==> src/rtl/regbank_write_arbiter_pkg.sv <==
// Shared register-bank constants used by the bank and its write arbiter.
package regbank_write_arbiter_pkg;

    // Default register data width and register index width (32 registers).
    localparam int unsigned RegDataW = 32;
    localparam int unsigned RegAddrW = 5;

    // Number of write requesters sharing the single bank write port.
    localparam int unsigned NumReq = 2;

    // Width of the issued-write counter.
    localparam int unsigned WrCountW = 16;

    // Round-robin pointer value after a transfer: the requester that did not win.
    function automatic logic next_prio(input logic winner_id);
        return ~winner_id;
    endfunction

endpackage

==> src/rtl/rr_arb2.sv <==
// Two-way round-robin grant logic. Purely combinational; the pointer lives in the caller.
module rr_arb2
    import regbank_write_arbiter_pkg::*;
(
    input  logic [NumReq-1:0] valid,
    input  logic              prio,
    output logic [NumReq-1:0] grant
);

    // Lone requester always wins; a contested cycle goes to the requester prio points at.
    always_comb begin
        grant = '0;
        unique case (valid)
            2'b01:   grant = 2'b01;
            2'b10:   grant = 2'b10;
            2'b11:   grant = prio ? 2'b10 : 2'b01;
            default: grant = 2'b00;
        endcase
    end

endmodule

==> src/rtl/regbank_write_arbiter.sv <==
// Arbitrates two write requesters onto one register-bank write port with
// latency 1, throughput 1 and round-robin fairness on contention.
module regbank_write_arbiter
    import regbank_write_arbiter_pkg::*;
#(
    parameter int unsigned DATA_W = RegDataW,
    parameter int unsigned ADDR_W = RegAddrW
) (
    input  logic                clk,
    input  logic                reset,

    input  logic                req0_valid,
    input  logic [ADDR_W-1:0]   req0_dr,
    input  logic [DATA_W-1:0]   req0_data,
    output logic                req0_ready,

    input  logic                req1_valid,
    input  logic [ADDR_W-1:0]   req1_dr,
    input  logic [DATA_W-1:0]   req1_data,
    output logic                req1_ready,

    output logic                write,
    output logic [ADDR_W-1:0]   dr,
    output logic [DATA_W-1:0]   wrData,
    output logic                grant_id,
    output logic [WrCountW-1:0] wr_count
);

    logic [NumReq-1:0] valid;
    logic [NumReq-1:0] grant;
    logic [NumReq-1:0] xfer;
    logic              xfer_any;
    logic              win_id;

    logic                prio_q,     prio_d;
    logic                write_q,    write_d;
    logic [ADDR_W-1:0]   dr_q,       dr_d;
    logic [DATA_W-1:0]   wr_data_q,  wr_data_d;
    logic                grant_id_q, grant_id_d;
    logic [WrCountW-1:0] wr_count_q, wr_count_d;

    assign valid = {req1_valid, req0_valid};

    rr_arb2 u_rr_arb2 (
        .valid (valid),
        .prio  (prio_q),
        .grant (grant)
    );

    // Ready is gated by reset so nothing is accepted (and thus lost) while reset is high.
    assign req0_ready = grant[0] & ~reset;
    assign req1_ready = grant[1] & ~reset;

    // Grant is only ever given to a valid requester, so ready alone marks the transfer.
    assign xfer     = {req1_ready, req0_ready};
    assign xfer_any = |xfer;
    assign win_id   = xfer[1];

    // Next-state: capture the winning write, move the pointer, count issued writes.
    always_comb begin
        write_d    = xfer_any;
        dr_d       = dr_q;
        wr_data_d  = wr_data_q;
        grant_id_d = grant_id_q;
        prio_d     = prio_q;
        wr_count_d = wr_count_q;
        if (xfer_any) begin
            dr_d       = win_id ? req1_dr   : req0_dr;
            wr_data_d  = win_id ? req1_data : req0_data;
            grant_id_d = win_id;
            prio_d     = next_prio(win_id);
            // Counted on acceptance so the count updates together with write going high.
            wr_count_d = wr_count_q + {{(WrCountW-1){1'b0}}, 1'b1};
        end
    end

    // Output registers, pointer and counter with synchronous reset.
    always_ff @(posedge clk) begin
        if (reset) begin
            prio_q     <= 1'b0;
            write_q    <= 1'b0;
            dr_q       <= '0;
            wr_data_q  <= '0;
            grant_id_q <= 1'b0;
            wr_count_q <= '0;
        end else begin
            prio_q     <= prio_d;
            write_q    <= write_d;
            dr_q       <= dr_d;
            wr_data_q  <= wr_data_d;
            grant_id_q <= grant_id_d;
            wr_count_q <= wr_count_d;
        end
    end

    assign write    = write_q;
    assign dr       = dr_q;
    assign wrData   = wr_data_q;
    assign grant_id = grant_id_q;
    assign wr_count = wr_count_q;

endmodule

==> config.mk <==
export PLATFORM = asap7
export DESIGN_NAME = regbank_write_arbiter
export DESIGN_NICKNAME = d
export VERILOG_FILES = /design/src/rtl/regbank_write_arbiter_pkg.sv /design/src/rtl/rr_arb2.sv /design/src/rtl/regbank_write_arbiter.sv
export SDC_FILE = /design/constraint.sdc
export NUM_CORES = 1
export LEC_CHECK = 0
export ABC_AREA = 1
export BUFFER_PORTS_ARGS = -buffer_cell BUFx2_ASAP7_75t_R
export CAP_MARGIN = 20
export CORE_UTILIZATION = 39
export CORNER = TC
export DETAILED_ROUTE_END_ITERATION = 12
export PLACE_DENSITY_LB_ADDON = 0.2
export SETUP_SLACK_MARGIN = 15.0
export SLEW_MARGIN = 20
export SYNTH_ARGS = -nofsm -noshare
export SYNTH_HDL_FRONTEND = slang
export SYNTH_SLANG_ARGS = --single-unit
==> constraint.sdc <==
# times in ps, capacitances in fF
create_clock -name clk -period 510 [get_ports clk]
set_clock_uncertainty 15 [all_clocks]
set_input_delay 102 -clock clk [delete_from_list [all_inputs] [get_ports clk]]
set_output_delay 102 -clock clk [all_outputs]
set_load 2 [all_outputs]
# Word-level counts from Yosys, hierarchy flattened
# Cells that the tools add are included.
# classes
n_addsub	1
n_mul	0
n_div	0
n_lt_le_gt_ge	0
eq_ne	3
n_shift	0
muxes	4
bitwise	4
reduce_logical	1
# op_table
op	count
32-bit 2-to-1 mux	1
16-bit by 1-bit adder with 16-bit output, second input constant	1
2-bit case mux with 3 select lines	1
5-bit 2-to-1 mux	1
2-bit equality test, second input constant	2
1-bit bitwise AND	2
2-bit by 1-bit equality test with 1-bit output, second input constant	1
2-bit 2-to-1 mux	1
1-bit inverter	2
2-bit OR reduction	1
# totals
reg_bits	56
latch_bits	0
ram_bits	0
rom_bits	0
in_bits	78
output_inout_bits	57
elab_cells	19
mem_count	0

# Depth between registers and ports, before layout
# Gate-level depths: netlist (run 1).
# logic_depth
depth_word	4
mapped_depth	8
mapped_depth_nobuf	8

# Hierarchy
# From an unflattened synthesis (run 1), not the netlist that was laid out.
# hier_totals
cells_unflattened	339
area_unflattened_um2	42.953
# by_module_without_submodules
mod	n_inst	cells_per_inst	area_per_inst_um2	seq_area_each_um2
regbank_write_arbiter	1	334	42.559	16.330
rr_arb2	1	5	0.394	0.000

# Worst setup path after synthesis (run 1)
# No wires, ideal clock.
# synth_timing
path_kind	input to output
startpoint	input reset
endpoint	output req0_ready
arrival_time_ps	220.1
t_required_ps	393.0
setup_slack_ps	172.9
stages	4
n_path_buf	2
cell_sequence	INVx1 -> BUFx2 -> AND3x1 -> BUFx3
# synth_between
elab_chain_len	2
# synth_rtl
element	line	text
start, declared	regbank_write_arbiter.sv:10	input logic reset,
1-bit inverter	regbank_write_arbiter.sv:51	assign req0_ready = grant[0] & ~reset;
1-bit bitwise AND	regbank_write_arbiter.sv:51	
end, declared	regbank_write_arbiter.sv:15	output logic req0_ready,
# Every way passes these cells.

# Worst setup path after layout (run 1)
# layout_timing
startpoint	input reset
endpoint	output req1_ready
# layout_between
elab_chain_len	2
# layout_rtl
element	line	text
1-bit inverter	regbank_write_arbiter.sv:52	assign req1_ready = grant[1] & ~reset;
1-bit bitwise AND	regbank_write_arbiter.sv:52	
end, declared	regbank_write_arbiter.sv:20	output logic req1_ready,
# Every way passes these cells.

==> impl_metrics.py, run 1 <==
metrics = {
    "clock_network": {
        "root_buffer": "BUFx2",
        "cts_tree": "done",
        "postCtsHoldBufs": 0,
        "cts_setup_buffers": 0,
        "cts.sinks": 56,
        "cts_buffers": 5,
        "clock_latency_ps": 59,
        "ctsResizeCount": 0,
        "htreeDepth": 2,
        "path_clk_slew_ps": 49,
        "clk_path_buf_depth": 2,
    },
    "global_route": {
        "grt_pass1_wl_um": 1490,
        "grt_use_m4": 0.0292,
        "grt_max_degree": 43,
        "use_m3": 0.150,
        "track_usage": 0.0745,
        "grt_overflow_total": 0,
        "grtUsagem2": 0.147,
        "top_usage_layer": "M3",
        "grt_pass1_vias": 3472,
    },
    "setup_path": {
        "timing.rr.start": "prio_q",
        "slowest_delay_ps": 34,
        "cp-start-kind": "input port",
        "worst-path-buf-inv": 3,
        "cp_max_fo": 8,
        "cp-end-kind": "output port",
        "crit_chain": "BUFx2 -> INVx1 -> AND2x2 -> AND2x2 -> BUFx2",
        "arrival_ps": 226,
        "reg2reg_to": "wrData[31]",
        "required_ps": 393,
        "rr_worst_depth": 6,
        "r2r_slack_ps": 225,
        "cpMaxStageDelayCell": "AND2x2",
        "cpLargestDelayFamily": "buffers and inverters",
        "critPathKind": "input port to output port",
    },
    "layout": {
        "nets": 563,
        "fillCellCount": 587,
        "area_growth_pct": 27.7,
        "drive_gt1_frac": 0.428,
        "diodes": 0,
        "final_area_um2": 54.1,
        "post-route-util": 0.508,
        "stdcell_count": 562,
    },
    "power_and_ir_drop": {
        "pwr_density_cell_mw_per_mm2": 4730,
        "peakVddDrop_v": 0.00178,
        "total_leakage_power_uw": 0.0474,
    },
    "placement": {
        "dp_slack_ps": 132,
        "place_congestion": 0.529,
        "dp.cells": 554,
        "dpl_cell_area_um2": 53.5,
        "hpwl_um": 721,
        "io_buffers": 134,
    },
    "min_path": {
        "holdPathStages": 3,
        "hp-class": "input port to register",
        "hp-start": "req0_data[3]",
        "holdPathEnd": "wrData[3]",
    },
    "logic_synthesis": {
        "synth-seq-cells": 56,
        "ys_warn_count": 1,
        "async_reset_ff_frac": 0,
        "synth_fp_nets": 434,
        "synthFlopType": "DFFHQNx1",
        "synth_cells": 356,
        "netlist_area_um2": 42.4,
        "syn_avg_cell_area_um2": 0.119,
        "synth_cell_type_count": 24,
        "ys_seq_area_frac": 0.385,
    },
    "route": {
        "vias_per_cell": 5.88,
        "m3WireLength_um": 426,
        "ant_nets": 0,
        "drcViolationCount": 0,
        "wirelength_um": 933,
        "drt_iter0_drc": 56,
        "vias": 3305,
        "wl_per_cell_um": 1.66,
        "dr.pass1.iters": 3,
        "wl_m4_um": 89,
        "wl_m2_um": 323,
    },
    "timing": {
        "max_freq_mhz": 2910,
        "finalWorstSetupSlack_ps": 167,
        "final.min_clock_period_ps": 343,
        "finalSetupTns_ps": 0,
        "rsz0062_at_grt": "no",
        "finalCritPeriodShare": 0.673,
        "setup_viol": 0,
        "hold_violations": 0,
        "relSlewSlack": 0.559,
        "tightest_slew_ps": 141,
        "slew_viol_final": 0,
    },
    "floorplanning": {
        "core_area_um2": 106,
        "die_area_um2": 154,
        "initial_core_util": 0.398,
        "die_height_um": 12.4,
        "num_rows": 38,
        "die_w_um": 12.4,
        "ioPinCount": 135,
    },
    "status": {
        "status": "finished, final reports clean",
    },
    "run": {
        "drv_cap": 0,
    },
}
-- cells by family (layout without fill, tap and decap cells) --
logic type	after synthesis	in the layout	share of synthesized area
simple gates	111	111	0.243
compound gates	102	102	0.266
buf+inv	87	217	0.105
flops	56	56	0.385
-- cell usage after synthesis (all sizes together), types with 6 or more instances --
master,number,area [um^2]
AND2,32,2.80
AND3,7,0.729
AO21,30,2.62
AOI21,28,3.27
AOI22,15,2.19
BUF,17,1.33
DFFHQN,56,16.3
INV,70,3.13
NAND2,36,3.32
NOR2,31,2.89
OA21,16,1.63
OAI21,6,0.700
-- final cells by class --
cell class,instances,area [um^2],share of cell area
flip-flops and latches,56,16.3,0.302
inverters,70,3.13,0.0580
repair buffers,139,10.2,0.189
multi-input cells,213,21.6,0.399
clock buffers,8,0.627,0.0116
well taps,76,2.22,0.0410
-- report_power, final --
group | switching (uW) | internal (uW) | total [uW]
registers | 2.52 | 137 | 140
clock network | 40.0 | 17.5 | 57.4
logic | 30.5 | 28.5 | 59.0
-- stage by stage --
step | power (uW) | hold slack (ps)
after detailed placement | 205 | 43.0
final | 256 | 40.1
after floorplan | 184 | 40.6
after global placement | 205 | 42.8
after global routing | 265 | 36.1
after CTS | 258 | 38.2
-- flip-flops by register name, summed over array words and instances, names as in the netlist --
register and count:
wrData 32, wr_count 16, prio_q 1, grant_id 1, write 1, dr 5
-- worst register-to-register path, delay by kind of cell (launching register included) --
kind                   cells  stage delay (ps)
AND/OR/NAND/NOR            3               88
flip-flops                 1               64
buffers and inverters      1               64
AO/OA/AOI/OAI              2               40
-- routing by layer --
metal / part of all wire / vias to the layer above
M1: - / 1380
M2: 0.35 / 1644
M3: 0.46 / 184
M4: 0.095 / 97
M5: 0.10 / 0
M6: 0 / 0
M7: 0 / -
-- placed cells by master (no fill, tap or decap) --
cell / Yosys / final
INVx3: 2 / 2
NAND2x2: 3 / 3
AND2x2: 32 / 32
OR3x1: 1 / 1
AOI21x1: 28 / 28
INVx2: 1 / 1
AO32x1: 3 / 3
BUFx2: 11 / 141
AOI211x1: 1 / 1
NOR3x1: 1 / 1
OAI21x1: 6 / 6
AND4x1: 3 / 3
AO21x1: 30 / 30
OA211x2: 3 / 3
AND3x1: 6 / 6
AOI22x1: 15 / 15
AND3x4: 1 / 1
NOR2x1: 28 / 28
OA21x2: 16 / 16
NAND2x1: 33 / 33
DFFHQNx1: 56 / 56
INVx1: 67 / 67
BUFx4f: 0 / 1
BUFx3: 6 / 5
NOR2x2: 3 / 3
-- worst max-delay path by stage --
stage	start	endpoint	cells after the start
finish	reset	req1_ready	5
global route	reset	req1_ready	5
CTS	reset	req1_ready	5
detailed placement	reset	wrData[31]	8
global placement	reset	wrData[16]	8
floorplan	reset	req0_ready	4
Power figures use the tool's default switching activity.
==> run 2: changes to the inputs <==
==> constraint.sdc (replaced) <==
# times in ps, capacitances in fF
create_clock -name clk -period 320 [get_ports clk]
set_clock_uncertainty 15 [all_clocks]
set_input_delay 64 -clock clk [delete_from_list [all_inputs] [get_ports clk]]
set_output_delay 64 -clock clk [all_outputs]
set_load 2 [all_outputs]
==> run 2 against run 1 <==
Net effect:
- power increased by 63%
- non-clock buffer count is 16 higher
- critical path depth shrank 1
- wire length increased by 6.3%
- sequential power is 59% higher
- die area unchanged
- sequential share of layout area shrank 0.80 points
- highest routed layer unchanged
- setup slack got worse by 140 ps
- clock power rose by 67%
- final cell count is 2.7% higher
- cell area grew 2.7%
- first-iteration DRC count down 50%
==> impl_metrics.py, run 2 (synthesis results as in run 1) <==
metrics = {
    "status": {
        "status": "finished, final reports clean",
    },
    "floorplanning": {
        "num_rows": 38,
        "core_area_um2": 106,
        "ioPinCount": 135,
        "die_height_um": 12.4,
        "die_w_um": 12.4,
        "die_area_um2": 154,
        "initial_core_util": 0.398,
    },
    "clock_network": {
        "clock_latency_ps": 59,
        "cts.sinks": 56,
        "root_buffer": "BUFx2",
        "htreeDepth": 2,
        "cts_setup_buffers": 0,
        "cts_tree": "done",
        "clk_path_buf_depth": 2,
        "path_clk_slew_ps": 48,
        "cts_buffers": 5,
    },
    "setup_path": {
        "cp-startpoint": "prio_q",
        "required_ps": 241,
        "cp_max_fo": 3,
        "critPathKind": "register to output port",
        "cp-end-kind": "output port",
        "r2r_slack_ps": 50,
        "arrival_ps": 214,
        "cp-start-kind": "register",
        "timing.rr.start": "wr_count[1]",
    },
    "power_and_ir_drop": {
        "sw_frac_of_total": 0.283,
        "combPwrFrac": 0.237,
        "clkPwrFrac": 0.230,
        "internal-power_uw": 300,
        "pwr_density_cell_mw_per_mm2": 7520,
        "power.share.sequential": 0.533,
        "peakVddDrop_v": 0.00269,
        "total_leakage_power_uw": 0.0495,
        "switchingPower_uw": 118,
    },
    "route": {
        "vias_per_cell": 5.97,
        "wirelength_um": 992,
        "dr.pass1.iters": 3,
        "wl_per_cell_um": 1.72,
        "drt_iter0_drc": 28,
        "ant_nets": 0,
        "drcViolationCount": 0,
        "vias": 3442,
    },
    "layout": {
        "seq_area_um2": 16.3,
        "fillCellCount": 611,
        "stdcell_count": 577,
        "post-route-util": 0.522,
        "nets": 579,
        "mostFrequentLayoutCell": "BUFx2",
        "final_area_um2": 55.6,
        "multi_input_area_um2": 21.7,
        "drive_gt1_frac": 0.447,
        "diodes": 0,
        "area_growth_pct": 31.1,
        "final_cell_mix": "149 x BUFx2, 67 x INVx1, 56 x DFFHQNx1",
        "largest_reg_flops": 32,
    },
    "global_route": {
        "grt_pass1_vias": 3472,
        "grt_max_degree": 30,
        "track_usage": 0.0782,
        "grt_pass1_wl_um": 1550,
        "grt_overflow_total": 0,
    },
    "timing": {
        "finalSetupTns_ps": 0,
        "setup_viol": 0,
        "hold_violations": 0,
        "rsz0062_at_grt": "no",
        "slew_viol_final": 0,
        "finalCritPeriodShare": 0.915,
        "relSlewSlack": 0.644,
        "final.min_clock_period_ps": 293,
        "hold_ws_ps": 4.30,
        "tightest_slew_ps": 114,
        "max_freq_mhz": 3410,
    },
    "placement": {
        "hpwl_um": 781,
        "dpl_cell_area_um2": 54.2,
        "io_buffers": 134,
        "place_congestion": 0.545,
        "dp.cells": 561,
    },
    "run": {
        "drv_cap": 0,
    },
    "min_path": {
        "hp-start": "req0_data[23]",
        "hp-class": "input port to register",
    },
}
## run 2: worst max-delay path, cell delays in order, from the launching register on
cell	delay [ps]
DFFHQNx1	65
INVx1	16
NAND2x1	15
AND3x2	34
BUFx2	25
## run 2: path summary, 6_finish.rpt
check | to | cells past startpoint
max | req0_ready | 4
min | wrData[23] | 3
max reg2reg | wr_count[11] | 7
min reg2reg | wr_count[10] | 1
## run 2: timing repair
| action | 4_1_cts | 5_1_grt |
|---|---|---|
| setup endpoints to repair | 1 | 1 |
| endpoints found under the hold margin | 0 | 9 |
| gates resized for setup | 1 | 1 |
| pin swaps | 0 | 0 |
| hold buffers | 0 | 9 |
## run 2: per-layer routing
metal,vias to the layer above,routed length (um),GRT usage,part of all wire
M7,-,0,0,0
M6,0,0,0,0
M5,0,92,0.0397,0.093
M4,95,84,0.0279,0.085
M3,198,460,0.157,0.46
M2,1738,354,0.159,0.36
M1,1411,-,-,-
## run 2: through the flow
step	worst slack [ps]	power, uW
after floorplan	58.9	293
after global placement	27.7	329
after detailed placement	25.7	330
after CTS	22.8	419
after global routing	17.3	432
final	27.1	418
## run 2: cell type report
cell class              count  share of cell area
repair buffers            155               0.209
inverters                  70              0.0564
well taps                  76              0.0399
clock buffers               7              0.0115
flip-flops and latches     56               0.294
multi-input cells         213               0.390
## run 2: power groups by stage
stage	combinational [uW]	clock [uW]	sequential, uW
6_report	99.3	96.1	223
5_1_grt	105	104	223
4_1_cts	98.4	97.6	223
3_5_place_dp	97.8	0	232
3_3_place_gp	97.0	0	232
2_1_floorplan	61.4	0	232
==> run 3: changes to the inputs <==
--- a/config.mk
+++ b/config.mk
@@ -10,6 +10,7 @@
 export CAP_MARGIN = 20
 export CORE_UTILIZATION = 39
 export CORNER = TC
+export CTS_CLUSTER_SIZE = 28
 export DETAILED_ROUTE_END_ITERATION = 12
 export PLACE_DENSITY_LB_ADDON = 0.2
 export SETUP_SLACK_MARGIN = 15.0
==> constraint.sdc (replaced) <==
# times in ps, capacitances in fF
create_clock -name clk -period 320 [get_ports clk]
set_clock_uncertainty 15 [all_clocks]
set_input_delay 64 -clock clk [delete_from_list [all_inputs] [get_ports clk]]
set_output_delay 64 -clock clk [all_outputs]
set_load 10 [all_outputs]
==> run 3 against run 2 <==
Net effect:
- sequential power about the same
- setup slack worse by 0.98 ps
- via count down 3.7%
- critical path depth unchanged
- clock power down 18%
- cell area down 1.8%
- combinational power up 32%
- maximum frequency down 0.33%
- largest cell class unchanged
- largest power group unchanged
==> impl_metrics.py, run 3 (synthesis results as in run 1) <==
metrics = {
    "route": {
        "wirelength_um": 945,
        "drcViolationCount": 0,
        "vias_per_cell": 5.87,
        "wl_m2_um": 308,
        "dr.pass1.iters": 2,
        "wl_per_cell_um": 1.68,
        "dr.max_layer_used": "M5",
        "ant_nets": 0,
        "m3WireLength_um": 445,
        "drt_iter0_drc": 51,
        "wl_m4_um": 101,
        "vias": 3313,
    },
    "clock_network": {
        "clock_latency_ps": 58,
        "path_clk_slew_ps": 48,
        "clk_path_buf_depth": 2,
        "root_buffer": "BUFx2",
        "htreeDepth": 2,
        "cts.sinks": 56,
        "cts_tree": "done",
        "cts_setup_buffers": 0,
        "cts_buffers": 5,
    },
    "power_and_ir_drop": {
        "total_leakage_power_uw": 0.0484,
        "totalPowerFinal_uw": 433,
        "peakVddDrop_v": 0.00253,
        "pwr_density_cell_mw_per_mm2": 7930,
    },
    "timing": {
        "relSlewSlack": 0.652,
        "slew_viol_final": 0,
        "rsz0062_at_grt": "yes",
        "finalSetupTns_ps": 0,
        "finalCritPeriodShare": 0.918,
        "tightest_slew_ps": 111,
        "setup_viol": 0,
        "final.min_clock_period_ps": 294,
        "max_freq_mhz": 3400,
        "hold_violations": 0,
    },
    "setup_path": {
        "timing.rr.start": "wr_count[1]",
        "critPathKind": "register to output port",
        "cp_num_cells": 4,
        "cp-startpoint": "prio_q",
        "slowest_delay_ps": 65,
        "rr_worst_depth": 7,
        "worst-path-buf-inv": 2,
        "arrival_ps": 215,
        "cpMaxStageDelayCell": "DFFHQNx1",
        "cp-end-kind": "output port",
        "r2r_slack_ps": 49,
        "cp-start-kind": "register",
        "required_ps": 241,
        "cpLargestDelayFamily": "flip-flops",
        "crit_chain": "INVx1 -> NAND2x1 -> AND3x2 -> BUFx6f",
        "cp_max_fo": 2,
    },
    "layout": {
        "post-route-util": 0.513,
        "mostFrequentLayoutCell": "BUFx2",
        "diodes": 0,
        "largest_reg_flops": 32,
        "area_growth_pct": 28.8,
        "stdcell_count": 564,
        "final_cell_mix": "138 x BUFx2, 67 x INVx1, 56 x DFFHQNx1",
        "drive_gt1_frac": 0.432,
        "fillCellCount": 609,
        "nets": 567,
    },
    "floorplanning": {
        "die_height_um": 12.4,
        "die_w_um": 12.4,
        "core_area_um2": 106,
        "initial_core_util": 0.398,
        "die_area_um2": 154,
        "ioPinCount": 135,
        "num_rows": 38,
    },
    "run": {
        "drv_cap": 0,
    },
    "min_path": {
        "hp-class": "input port to register",
        "holdPathStages": 3,
        "hp-start": "req0_data[12]",
    },
    "placement": {
        "hpwl_um": 755,
        "io_buffers": 134,
        "place_congestion": 0.538,
        "dp.cells": 557,
    },
    "global_route": {
        "track_usage": 0.0744,
        "grt_overflow_total": 0,
        "grt_max_degree": 43,
        "grt_pass1_vias": 3523,
        "grt_pass1_wl_um": 1490,
    },
    "status": {
        "status": "finished, final reports clean",
    },
}
## run 3: worst min-delay path, cell delays in order
cell	delay, ps
BUFx2	15
AOI22x1	9
AOI21x1	9
## run 3: per-layer routing
metal  vias up  global-route usage
M5           0              0.0397
M7           -                   0
M1        1386                   -
M6           0                   0
M2        1624               0.136
M4         100              0.0305
M3         203               0.158
## run 3: timing repair
action                                  CTS  global route
gates resized for setup                   1             4
endpoints found under the setup margin    1             2
hold endpoints to repair                  0             1
hold buffers                              0             1
## run 3: report_power, final
part           total [uW]  switching (uW)  internal (uW)
clock network        79.2            61.6           17.6
registers             223            3.98            219
logic                 131            82.9           48.0
## run 3: worst paths after layout
check	to
setup / recovery	req0_ready
hold / removal	wrData[12]
setup reg to reg	wr_count[11]
hold reg to reg	wr_count[10]
## run 3: final cells by class
| cell class | count | area, um^2 | share of cell area |
|---|---|---|---|
| inverter | 70 | 3.13 | 0.0574 |
| sequential | 56 | 16.3 | 0.299 |
| clock buffer | 5 | 0.365 | 0.00668 |
| clock inverter | 1 | 0.0729 | 0.00134 |
| multi-input combinational | 213 | 21.6 | 0.396 |
| tap | 76 | 2.22 | 0.0406 |
| timing repair buffer | 143 | 10.9 | 0.199 |
## run 3: metrics by stage
stage,cell area (um^2),worst slack [ps],hold slack [ps]
6_report,54.6,26.1,3.59
4_1_cts,54.4,17.2,2.19
3_3_place_gp,54.0,34.6,42.6
2_1_floorplan,42.4,48.2,40.6
3_5_place_dp,54.0,32.9,43.0
5_1_grt,54.6,14.9,0.0991
